--- src/rtl/cruise_pkg.sv ---
// Shared state encodings and default datapath constants for the cruise-control sequencer.
package cruise_pkg;

  typedef enum logic [1:0] {
    StIdle   = 2'b00,
    StAccel  = 2'b01,
    StBrake  = 2'b10,
    StCruise = 2'b11
  } cruise_state_e;

  localparam int unsigned DefSpeedW    = 8;
  localparam int unsigned DefMaxSpeed  = 200;
  localparam int unsigned DefMinCruise = 40;
  localparam int unsigned DefAccStep   = 2;
  localparam int unsigned DefBrkStep   = 4;

endpackage

--- src/rtl/cruise_speed_reg.sv ---
// Saturating vehicle-speed register: updates on tick according to the current mode,
// stepping toward the set-point while cruising.
module cruise_speed_reg
  import cruise_pkg::*;
#(
  parameter int unsigned SPEED_W   = DefSpeedW,
  parameter int unsigned MAX_SPEED = DefMaxSpeed,
  parameter int unsigned ACC_STEP  = DefAccStep,
  parameter int unsigned BRK_STEP  = DefBrkStep
) (
  input  logic               clk_i,
  input  logic               clear_i,
  input  logic               tick_i,
  input  logic [1:0]         mode_i,
  input  logic [SPEED_W-1:0] set_point_i,
  output logic [SPEED_W-1:0] speed_o
);

  localparam int unsigned ExtW = SPEED_W + 1;

  logic [SPEED_W-1:0] speed_q, speed_d;
  logic [SPEED_W:0]   speed_ext, inc_ext, dec1_ext, decb_ext;

  // One extra bit so overflow and borrow are visible before clamping.
  assign speed_ext = {1'b0, speed_q};
  assign inc_ext   = speed_ext + ExtW'(ACC_STEP);
  assign dec1_ext  = speed_ext - ExtW'(1);
  assign decb_ext  = speed_ext - ExtW'(BRK_STEP);

  always_comb begin
    speed_d = speed_q;
    if (tick_i) begin
      case (cruise_state_e'(mode_i))
        StIdle:  speed_d = dec1_ext[SPEED_W] ? '0 : dec1_ext[SPEED_W-1:0];
        StAccel: speed_d = (inc_ext > ExtW'(MAX_SPEED)) ? SPEED_W'(MAX_SPEED)
                                                        : inc_ext[SPEED_W-1:0];
        StBrake: speed_d = decb_ext[SPEED_W] ? '0 : decb_ext[SPEED_W-1:0];
        StCruise: begin
          if (speed_q < set_point_i) begin
            speed_d = speed_q + SPEED_W'(1);
          end else if (speed_q > set_point_i) begin
            speed_d = speed_q - SPEED_W'(1);
          end
        end
        default: speed_d = speed_q;
      endcase
    end
  end

  always_ff @(posedge clk_i) begin
    if (clear_i) begin
      speed_q <= '0;
    end else begin
      speed_q <= speed_d;
    end
  end

  assign speed_o = speed_q;

endmodule

--- src/rtl/cruise_jk_sequencer.sv ---
// Next-state and JK excitation for the external cruise state flip-flops, plus set-point capture.
// Optional CRUISE_RESUME_EN: remembers a captured set-point so IDLE can resume it on the button.
module cruise_jk_sequencer
  import cruise_pkg::*;
#(
  parameter int unsigned SPEED_W    = DefSpeedW,
  parameter int unsigned MAX_SPEED  = DefMaxSpeed,
  parameter int unsigned MIN_CRUISE = DefMinCruise,
  parameter int unsigned ACC_STEP   = DefAccStep,
  parameter int unsigned BRK_STEP   = DefBrkStep
) (
  input  logic               clk,
  input  logic               clear,
  input  logic               tick,
  input  logic               accel,
  input  logic               brake,
  input  logic               cancel,
  input  logic               cruise_btn,
  input  logic [1:0]         state_q,
  output logic [1:0]         j,
  output logic [1:0]         k,
  output logic [SPEED_W-1:0] speed,
  output logic [SPEED_W-1:0] cruise_speed,
  output logic               cruise_active
);

  cruise_state_e      cur_st, nxt_st;
  logic [1:0]         nxt_bits;
  logic               btn_prev_q, btn_prev_d;
  logic               btn_rise;
  logic               capture;
  logic [SPEED_W-1:0] cruise_speed_q, cruise_speed_d;

`ifdef CRUISE_RESUME_EN
  logic cruise_valid_q, cruise_valid_d;
`endif

  assign cur_st   = cruise_state_e'(state_q);
  assign btn_rise = cruise_btn & ~btn_prev_q;

  // Register process: the state itself lives in the external JK flip-flops.
  always_ff @(posedge clk) begin
    if (clear) begin
      btn_prev_q     <= 1'b0;
      cruise_speed_q <= '0;
`ifdef CRUISE_RESUME_EN
      cruise_valid_q <= 1'b0;
`endif
    end else begin
      btn_prev_q     <= btn_prev_d;
      cruise_speed_q <= cruise_speed_d;
`ifdef CRUISE_RESUME_EN
      cruise_valid_q <= cruise_valid_d;
`endif
    end
  end

  // Next-state decision; pedals and cancel outrank the button, which is then consumed.
  always_comb begin
    nxt_st  = cur_st;
    capture = 1'b0;
    if (brake) begin
      nxt_st = StBrake;
    end else if (cancel) begin
      nxt_st = StIdle;
    end else if (accel) begin
      nxt_st = StAccel;
    end else if (btn_rise && (cur_st == StCruise)) begin
      nxt_st = StIdle;
`ifdef CRUISE_RESUME_EN
    end else if (btn_rise && (cur_st == StIdle) && cruise_valid_q) begin
      nxt_st = StCruise;
`endif
    end else if (btn_rise && ((cur_st == StIdle) || (cur_st == StAccel)) &&
                 (speed >= SPEED_W'(MIN_CRUISE))) begin
      nxt_st  = StCruise;
      capture = 1'b1;
    end else if ((cur_st == StBrake) || (cur_st == StAccel)) begin
      nxt_st = StIdle;
    end
  end

  always_comb begin
    btn_prev_d     = cruise_btn;
    cruise_speed_d = capture ? speed : cruise_speed_q;
`ifdef CRUISE_RESUME_EN
    cruise_valid_d = cruise_valid_q | capture;
`endif
  end

  // Output process: set/reset-only excitation, so J and K are never both high.
  always_comb begin
    nxt_bits = nxt_st;
    j        = 2'b00;
    k        = 2'b00;
    if (!clear) begin
      j = nxt_bits & ~state_q;
      k = ~nxt_bits & state_q;
    end
  end

  cruise_speed_reg #(
    .SPEED_W   (SPEED_W),
    .MAX_SPEED (MAX_SPEED),
    .ACC_STEP  (ACC_STEP),
    .BRK_STEP  (BRK_STEP)
  ) u_speed_reg (
    .clk_i       (clk),
    .clear_i     (clear),
    .tick_i      (tick),
    .mode_i      (state_q),
    .set_point_i (cruise_speed_q),
    .speed_o     (speed)
  );

  assign cruise_speed  = cruise_speed_q;
  assign cruise_active = (cur_st == StCruise);

endmodule
--- config.mk ---
export PLATFORM = ihp-sg13g2
export DESIGN_NAME = cruise_jk_sequencer
export DESIGN_NICKNAME = d
export VERILOG_FILES = /design/src/rtl/cruise_pkg.sv /design/src/rtl/cruise_speed_reg.sv /design/src/rtl/cruise_jk_sequencer.sv
export SDC_FILE = /design/constraint.sdc
export NUM_CORES = 1
export LEC_CHECK = 0
export BUFFER_PORTS_ARGS = -buffer_cell sg13g2_buf_2
export CORE_UTILIZATION = 50
export CTS_BUF_LIST = sg13g2_buf_4
export CTS_CLUSTER_DIAMETER = 60
export DETAILED_ROUTE_END_ITERATION = 16
export PLACE_DENSITY = 0.85
export SKIP_LAST_GASP = 1
export SYNTH_ARGS = -nofsm -noshare
export SYNTH_HDL_FRONTEND = slang
export SYNTH_HIERARCHICAL = 1
export SYNTH_SLANG_ARGS = --single-unit
--- constraint.sdc ---
create_clock -name clk -period 1.51 [get_ports clk]
set_clock_uncertainty 0.1 [all_clocks]
set_input_delay 0.0755 -clock clk [delete_from_list [all_inputs] [get_ports clk]]
set_output_delay 0.0755 -clock clk [all_outputs]
set_load 0.02 [all_outputs]
* Word level (Yosys, flattened, before mapping)
Index checks and enable logic that the tools add are counted.
Operators by class: $add $sub $neg 5, $lt $le $gt $ge 4, equality and inequality tests 4, multiplexer cells 19, bitwise logic cells 6, reductions and logical operators 7
Operators by type and width (count):
- $mux W8 | 5
- $pmux W8 S4 | 1
- $mux W2 | 8
- $add A8 B2 Y9 const B | 1
- $gt A9 B8 Y1 const B | 1
- $sub A8 B1 Y9 const B | 1
- $sub A8 B3 Y9 const B | 1
- $add A8 B1 Y8 const B | 1
- $ge A8 B6 Y1 const B | 1
- $gt A8 B8 Y1 | 1
- $lt A8 B8 Y1 | 1
- $sub A8 B1 Y8 const B | 1
- $mux W1 | 5
- $and A2 B2 Y2 | 2
- $eq A2 B2 Y1 const B | 2
- $not A2 Y2 | 2
- $logic_and A1 B1 Y1 | 3
- $ne A3 B1 Y1 const B | 1
- $eq A2 B1 Y1 const B | 1
- $logic_not A2 Y1 | 1
- $logic_or A1 B1 Y1 | 2
- $reduce_and A2 Y1 | 1
- $and A1 B1 Y1 | 1
- $not A1 Y1 | 1
Word-level totals: register bits 17, input bits 9, word-level logic and storage cells 48

* Logic depth before layout (Yosys ltp)
Gate-level depths: netlist of run 1.
depth in word-level cells 12, mapped depth 9, mapped depth without buffers 7

* Modules after synthesis
Netlist of run 1, hierarchy kept.
Modules (own cells, without submodules):
- cruise_speed_reg | instances 1, cells an instance 191, area an instance 2282.4 sq um, sequential area each 391.9 sq um
- cruise_jk_sequencer | instances 1, cells an instance 59, area an instance 988.8 sq um, sequential area each 440.9 sq um

* Least setup slack after synthesis of run 1
OpenSTA, ideal clock, no wires.
kind register -> register, start register u_speed_reg.speed_q[7] (netlist: u_speed_reg/speed_o[7]), end register u_speed_reg.speed_q[3] (netlist: u_speed_reg/speed_o[3]), library setup time 0.119 ns, arrival 1.294 ns, required time 1.291 ns, setup slack -0.003 ns, stages on the path, launching flop included 10, buffers on the path 2, path through dfrbpq_1 buf_16 xnor2_1 nand4_1 nor3_2 a221oi_1 buf_4 mux2_1 a21o_1 a21o_1
Between the ends: cells in the longest elaborated chain, start to end 4
RTL lines:
- from (decl) | RTL line cruise_speed_reg.sv:21 | logic [SPEED_W-1:0] speed_q, speed_d;
- from (signal assigned) | RTL line cruise_speed_reg.sv:54 | speed_q <= speed_d;
- $add A8 B2 Y9 | RTL line cruise_speed_reg.sv:26 | assign inc_ext = speed_ext + ExtW'(ACC_STEP);
- $gt A9 B8 Y1 | RTL line cruise_speed_reg.sv:35 | StAccel: speed_d = (inc_ext > ExtW'(MAX_SPEED)) ? SPEED_W'(MAX_SPEED)
- $mux W8 | RTL line cruise_speed_reg.sv:35
- $pmux W8 S4 | RTL line cruise_speed_reg.sv:33 | case (cruise_state_e'(mode_i))
Parallel ways exist; a longest one is shown, timed or not. A chain may end at the register's enable or synchronous reset.

* Worst setup path after layout of run 1
start register u_speed_reg.speed_q[2] (netlist: u_speed_reg/speed_o[2]), end register u_speed_reg.speed_q[3] (netlist: u_speed_reg/speed_o[3])
Between the ends: cells in the longest elaborated chain, start to end 4
RTL lines (RTL line):
- $add A8 B2 Y9 / $sub A8 B1 Y8 (equally long branches) | cruise_speed_reg.sv:26, cruise_speed_reg.sv:42
- $gt A9 B8 Y1 / $mux W8 (equally long branches) | cruise_speed_reg.sv:35, cruise_speed_reg.sv:41
- $mux W8, on equally long branches | cruise_speed_reg.sv:35, cruise_speed_reg.sv:39
- $pmux W8 S4 | cruise_speed_reg.sv:33
Parallel ways exist; a longest one is shown, timed or not. The select of a mux whose other input is x is not followed.

==> run metrics, run 1 <==
leak pwr=172.1 nW; maximum VDD drop=between 0.005 and 0.006 V; status=finished clean; drt pass-1 iters=4; minimum clock period=1.450 ns; type of origin of the critical path=flop; Final Hold Viols=0; post-synthesis register bit count=17; CTS Buffer Depth=2; Ant. Diodes=0; achievable frequency=689.5 MHz; antenna violations before repair=0; Tap Cells=0; worst relative slew slack=between 90% and 100%; # port buffers=29; via count of the routed design=roughly 2.0k; max-fanout violation count=0; io pins=30; CTS buffer count=5; Worst Slack Setup Final=slightly below 0.06 ns; Synth top area share=25.46%; overall power=~0.0025 W; routed len/inst=approximately 21 um; Slew Limit Fails=0; HP Class=in2reg; Root Buffer Master=buf_4; PwrDens=636.1 mW/mm^2; Post-Syn Area per Cell=around 13 um^2; Top FF cell, synth=dfrbpq_1; clock latency on the worst-skew pair=approximately 0.18 ns; setup repair after global routing missed its margin=true; Syn Std Cell Area=~0.0033 mm^2; dpl ws=approximately 0.005 ns; DRT Wirelength=7.026 mm; final antenna-violating net count=0; largest net degree at the start of global routing=9; CTS tree=built; post-synth top area cell=dfrbpq_1; Seq/Total Area, Yosys=25.46%; endpoints failing setup=0; CTS Sinks=17; Data required, critical path=1.48 ns; Clock transition at path regs=0.04 ns; initial core utilization=51.41%; post-DR vias/cell=between 5 and 6; Mapped Cells=250; dpl cells=about 320; CTS H-tree lvls=2; max_cap viols=0; Netlist cell types=34; share of layout cells above drive strength 1=between 15 and 20%; RD Place Congestion=0.4730; vias in the first global route=1954; total grt overflow=0; Worst-Margin Slew=around 0.23 ns; chip height=about 120 um; DR iter-0 viols=192; core area=0.006363 mm^2; Layout area overhead=20.36%; # rows=21; Setup CP Type=reg2reg; Tcrit/Tclk final=between 90% and 100%; crit path DAT=around 1.4 ns; Final HPWL DP=approximately 5.8 mm; die extent in x=roughly 120 um; # DRC=0; first-pass GRT wire length=between 10 and 15 mm; All-Layer GR Usage=under 10%; Synth warnings=4; final net count=344; synth top area cells=dfrbpq_1 25%, mux2_1 6.1%, nor2b_1 6.1%; Non-Filler Instances=roughly 340; DIE AREA=between 0.01 and 0.015 mm^2; Crit. End Element=flop; Worst Path Max Fanout=8
[worst max-delay path: stages (launching register included)]
cell and delay [ns]:
dfrbpq_1 0.22, nand2b_1 0.12, nand3_1 0.05, nand3_1 0.09
a221oi_1 0.20, buf_8 0.14, mux2_1 0.17, a21o_1 0.12
a21o_1 0.11
[per-layer routing]
metal	vias to the layer above	GRT usage, %	routed length (um)
Metal1	1031	-	-
Metal2	902	20.69	3737
Metal3	70	10.52	2862
Metal4	0	0	427
Metal5	-	0	0
[cell families after synthesis]
| kind of cell | synth area share (%) |
|---|---|
| AOI/OAI and AO/OA | 13.86 |
| xor gates and xnor gates | 3.550 |
| buffers and inverters | 9.152 |
| DFF | 25.46 |
| muxes | 9.762 |
| other | 0.4437 |
| and+or+nand+nor | 37.77 |
[cell type report]
cell class	count	area, um^2
sequential	17	834.6
clock inverter	3	16.33
clock buffer	5	72.58
tie	17	123.4
multi-input combinational	203	2152
fill	341	2426
timing repair buffer	78	667.7
inverter	13	70.76
[per-stage QoR]
step	util (%)	TNS, ns	instance area, um^2	hold slack [ns]
after global routing	61.88	-0.03075	3937	0.1986
after CTS	61.11	0	3888	0.1686
after floorplan	-	0	3382	0.03422
final	61.88	0	3937	0.1753
after detailed placement	59.14	0	3763	0.1451
after global placement	59.14	0	3763	0.1428
[synthesized netlist by cell type (3+ instances only)]
master and count:
a21o_1 4, a21oi_1 16, a221oi_1 5, a22oi_1 4, and2_1 8, and3_1 3, buf_1 7, buf_8 4
dfrbpq_1 17, inv_1 13, mux2_1 11, mux2_2 6, nand2_1 19, nand2b_1 9, nand3_1 16, nand3b_1 5
nand4_1 8, nor2_1 17, nor2b_1 22, nor3_1 8, nor4_1 4, o21ai_1 14, or2_1 8, xnor2_1 6
[power breakdown]
group	internal, W	total, W	switching, W
clock network	0.000127	0.000236	0.000108
registers	0.000705	0.000749	0.0000438
logic	0.000732	0.00152	0.000788
total	0.00156	0.00250	0.000940
[timing repair]
action	in CTS	in global routing
setup buffers	0	2
gates cloned	0	0
setup endpoints to repair	2	16
hold endpoints to repair	2	0
hold buffers	2	0
gates resized for setup	1	9
pin swaps	0	5
[placed cells by master (no fill, tap or decap), types with 7 or more instances in the layout]
cell type,instances
a21oi_1,15
and2_1,8
buf_1,38
buf_2,37
dfrbpq_1,16
inv_1,16
mux2_1,11
nand2_1,19
nand2b_1,9
nand3_1,16
nand4_1,8
nor2_1,16
nor2b_1,22
nor3_1,7
o21ai_1,14
or2_1,8
tiehi,17
[worst paths after layout]
| path | startpoint | slack, ns | cells past startpoint | endpoint |
|---|---|---|---|---|
| max | u_speed_reg/speed_o[2] | 0.06 | 8 | u_speed_reg/speed_o[3] |
| min | tick | 0.18 | 6 | u_speed_reg/speed_o[5] |
| min reg2reg | cruise_speed[3] | 0.33 | 2 | cruise_speed[3] |
| max reg2reg | u_speed_reg/speed_o[2] | 0.06 | 8 | u_speed_reg/speed_o[3] |
Note: power is estimated with default switching activity, not from simulation.
==> run 2, diff against run 1 <==
--- a/config.mk
+++ b/config.mk
@@ -5,13 +5,14 @@
 export SDC_FILE = /design/constraint.sdc
 export NUM_CORES = 1
 export LEC_CHECK = 0
-export BUFFER_PORTS_ARGS = -buffer_cell sg13g2_buf_2
+export BUFFER_PORTS_ARGS = -buffer_cell sg13g2_buf_4
 export CORE_UTILIZATION = 50
 export CTS_BUF_LIST = sg13g2_buf_4
 export CTS_CLUSTER_DIAMETER = 60
 export DETAILED_ROUTE_END_ITERATION = 16
 export PLACE_DENSITY = 0.85
 export SKIP_LAST_GASP = 1
+export SLEW_MARGIN = 10
 export SYNTH_ARGS = -nofsm -noshare
 export SYNTH_HDL_FRONTEND = slang
 export SYNTH_HIERARCHICAL = 1
==> run 2 against run 1 <==
Critical path depth rose by 2. Global-route usage increased by 0.15 points. Sequential share of layout area decreased by 0.69 points. Count of clock-buffer cells in the layout did not move. Critical endpoint is now u_speed_reg/speed_o[4]. Largest cell class unchanged.
==> run metrics, run 2 (synthesized netlist as in run 1, its figures left out) <==
Crit. End Element=flop; post-DR vias/cell=about 6.1; Worst Path Max Fanout=8; die extent in x=between 100 and 150 um; worst stage delay on the critical path=0.18 ns; post-route cell area=a little over 0.004 mm^2; final net count=between 300 and 400; leak pwr=166.4 nW; overall power=about 0.0026 W; Slew Limit Fails=0; Worst-Margin Slew=between 0.2 and 0.25 ns; first-pass GRT wire length=11.90 mm; placed inst area=roughly 0.004 mm^2; CTS tree=built; CTS H-tree lvls=2; # DRC=0; All-Layer GR Usage=under 10%; Crit-path slowest cell=dfrbpq_1; share of layout cells above drive strength 1=between 10% and 20%; Fin Hold WS=between 0.15 and 0.2 ns; Layout area overhead=25.46%; CTS Buffer Depth=2; RD Place Congestion=0.4795; crit path DAT=between 1 and 1.5 ns; final antenna-violating net count=0; PwrDens=~620 mW/mm^2; Metal4 WL=around 450 um; vias in the first global route=roughly 1.9k; initial core utilization=between 50% and 60%; Clock transition at path regs=roughly 0.040 ns; # rows=21; setup repair after global routing missed its margin=true; most common cell after layout, fill and taps aside=buf_1; CTS buffer count=5; Root Buffer Master=buf_4; maximum VDD drop=0.003774 V; DRT Wirelength=approximately 7.4 mm; chip height=115.9 um; # port buffers=29; Final Hold Viols=0; Final HPWL DP=5.917 mm; hold_sp=tick; type of origin of the critical path=flop; WL Metal2=3.849 mm; Tcrit/Tclk final=96.15%; grt Metal2 use=approximately 20%; crit-path cells=buf_2 -> buf_2 -> nor3_1 -> a21oi_2 -> buf_1 -> nor3_1 -> nor2_1 -> a21oi_1 -> nand3_1 -> nand3_1; Ant. Diodes=0; Worst Slack Setup Final=0.05817 ns; clock latency on the worst-skew pair=between 0.15 and 0.2 ns; status=finished clean; DIE AREA=0.01343 mm^2; max_cap viols=0; largest net degree at the start of global routing=9; via count of the routed design=slightly above 2k; minimum clock period=roughly 1.5 ns; dpl ws=0.02996 ns; drt pass-1 iters=4; core area=0.006363 mm^2; CTS Sinks=17; launch point of the critical path=u_speed_reg/speed_o[3]; routing usage on Metal3=around 11%; routed len/inst=approximately 22 um; Data required, critical path=~1.5 ns; io pins=30; DR iter-0 viols=roughly 170; GR Metal4 Demand/Resource=less than 1%; commonest cells after routing, fill and taps aside=40 x buf_1, 35 x buf_4, 22 x nor2b_1; grt peak-use layer=Metal2; setup tns final=0 ns; worst relative slew slack=90.77%; HP Class=in2reg; Tap Cells=0; total grt overflow=0; routed wire length on Metal3=3.071 mm; Setup CP Type=reg2reg; achievable frequency=slightly below 700 MHz; antenna violations before repair=0; endpoints failing setup=0; r2r startpoint=u_speed_reg/speed_o[3]; max-fanout violation count=0
-- run 2: changes by cell type in the layout (fill, tap and decap cells not counted), moves of 2 or more --
| cell | previous run | this run |
|---|---|---|
| buf_2 | 37 | 6 |
| dfrbpq_1 | 16 | 12 |
| dfrbpq_2 | 1 | 5 |
| buf_1 | 38 | 40 |
| buf_4 | 5 | 35 |
-- run 2: metrics by stage --
step,utilization (%),cells
2_1_floorplan,-,265
5_1_grt,64.50,337
4_1_cts,63.44,333
6_report,64.50,337
3_3_place_gp,61.53,323
3_5_place_dp,61.53,323
-- run 2: layout make-up --
type | instances | area (um^2)
clock buffers | 5 | 72.58
clock inverters | 3 | 16.33
fillers | 336 | 2259
inverters | 13 | 70.76
multi-input cells | 203 | 2143
flip-flops and latches | 17 | 841.9
tie cells | 17 | 123.4
repair buffers | 79 | 836.4
-- run 2: what timing repair did --
action | 4_1_cts | 5_1_grt
gates resized for setup | 0 | 13
hold buffers | 2 | 0
setup buffers | 0 | 4
setup endpoints to repair | 0 | 8
endpoints found under the hold margin | 2 | 0
-- run 2: critical path, delay by kind of cell (launching register included) --
| family | cells | cell delay (ns) |
|---|---|---|
| buffers and inverters | 3 | 0.35 |
| flip-flops | 1 | 0.18 |
| AND/OR/NAND/NOR | 5 | 0.50 |
| AO/OA/AOI/OAI | 2 | 0.21 |
-- run 2: path summary, 6_finish.rpt --
check / end / slack, ns / cells past startpoint
min: u_speed_reg/speed_o[5] / 0.18 / 6
max: u_speed_reg/speed_o[4] / 0.06 / 10
min reg2reg: cruise_speed[4] / 0.31 / 2
max reg2reg: u_speed_reg/speed_o[4] / 0.06 / 10
-- run 2: layer usage --
metal	part of all wire [%]	vias to the layer above
Metal5	0	-
Metal4	6.1	0
Metal3	42	86
Metal2	52	927
Metal1	-	1035
-- run 2: power breakdown --
part | internal [W] | switching [W] | total [W]
Sequential | 0.000708 | 0.0000335 | 0.000742
Combinational | 0.000764 | 0.000807 | 0.00157
Clock | 0.000127 | 0.000112 | 0.000240
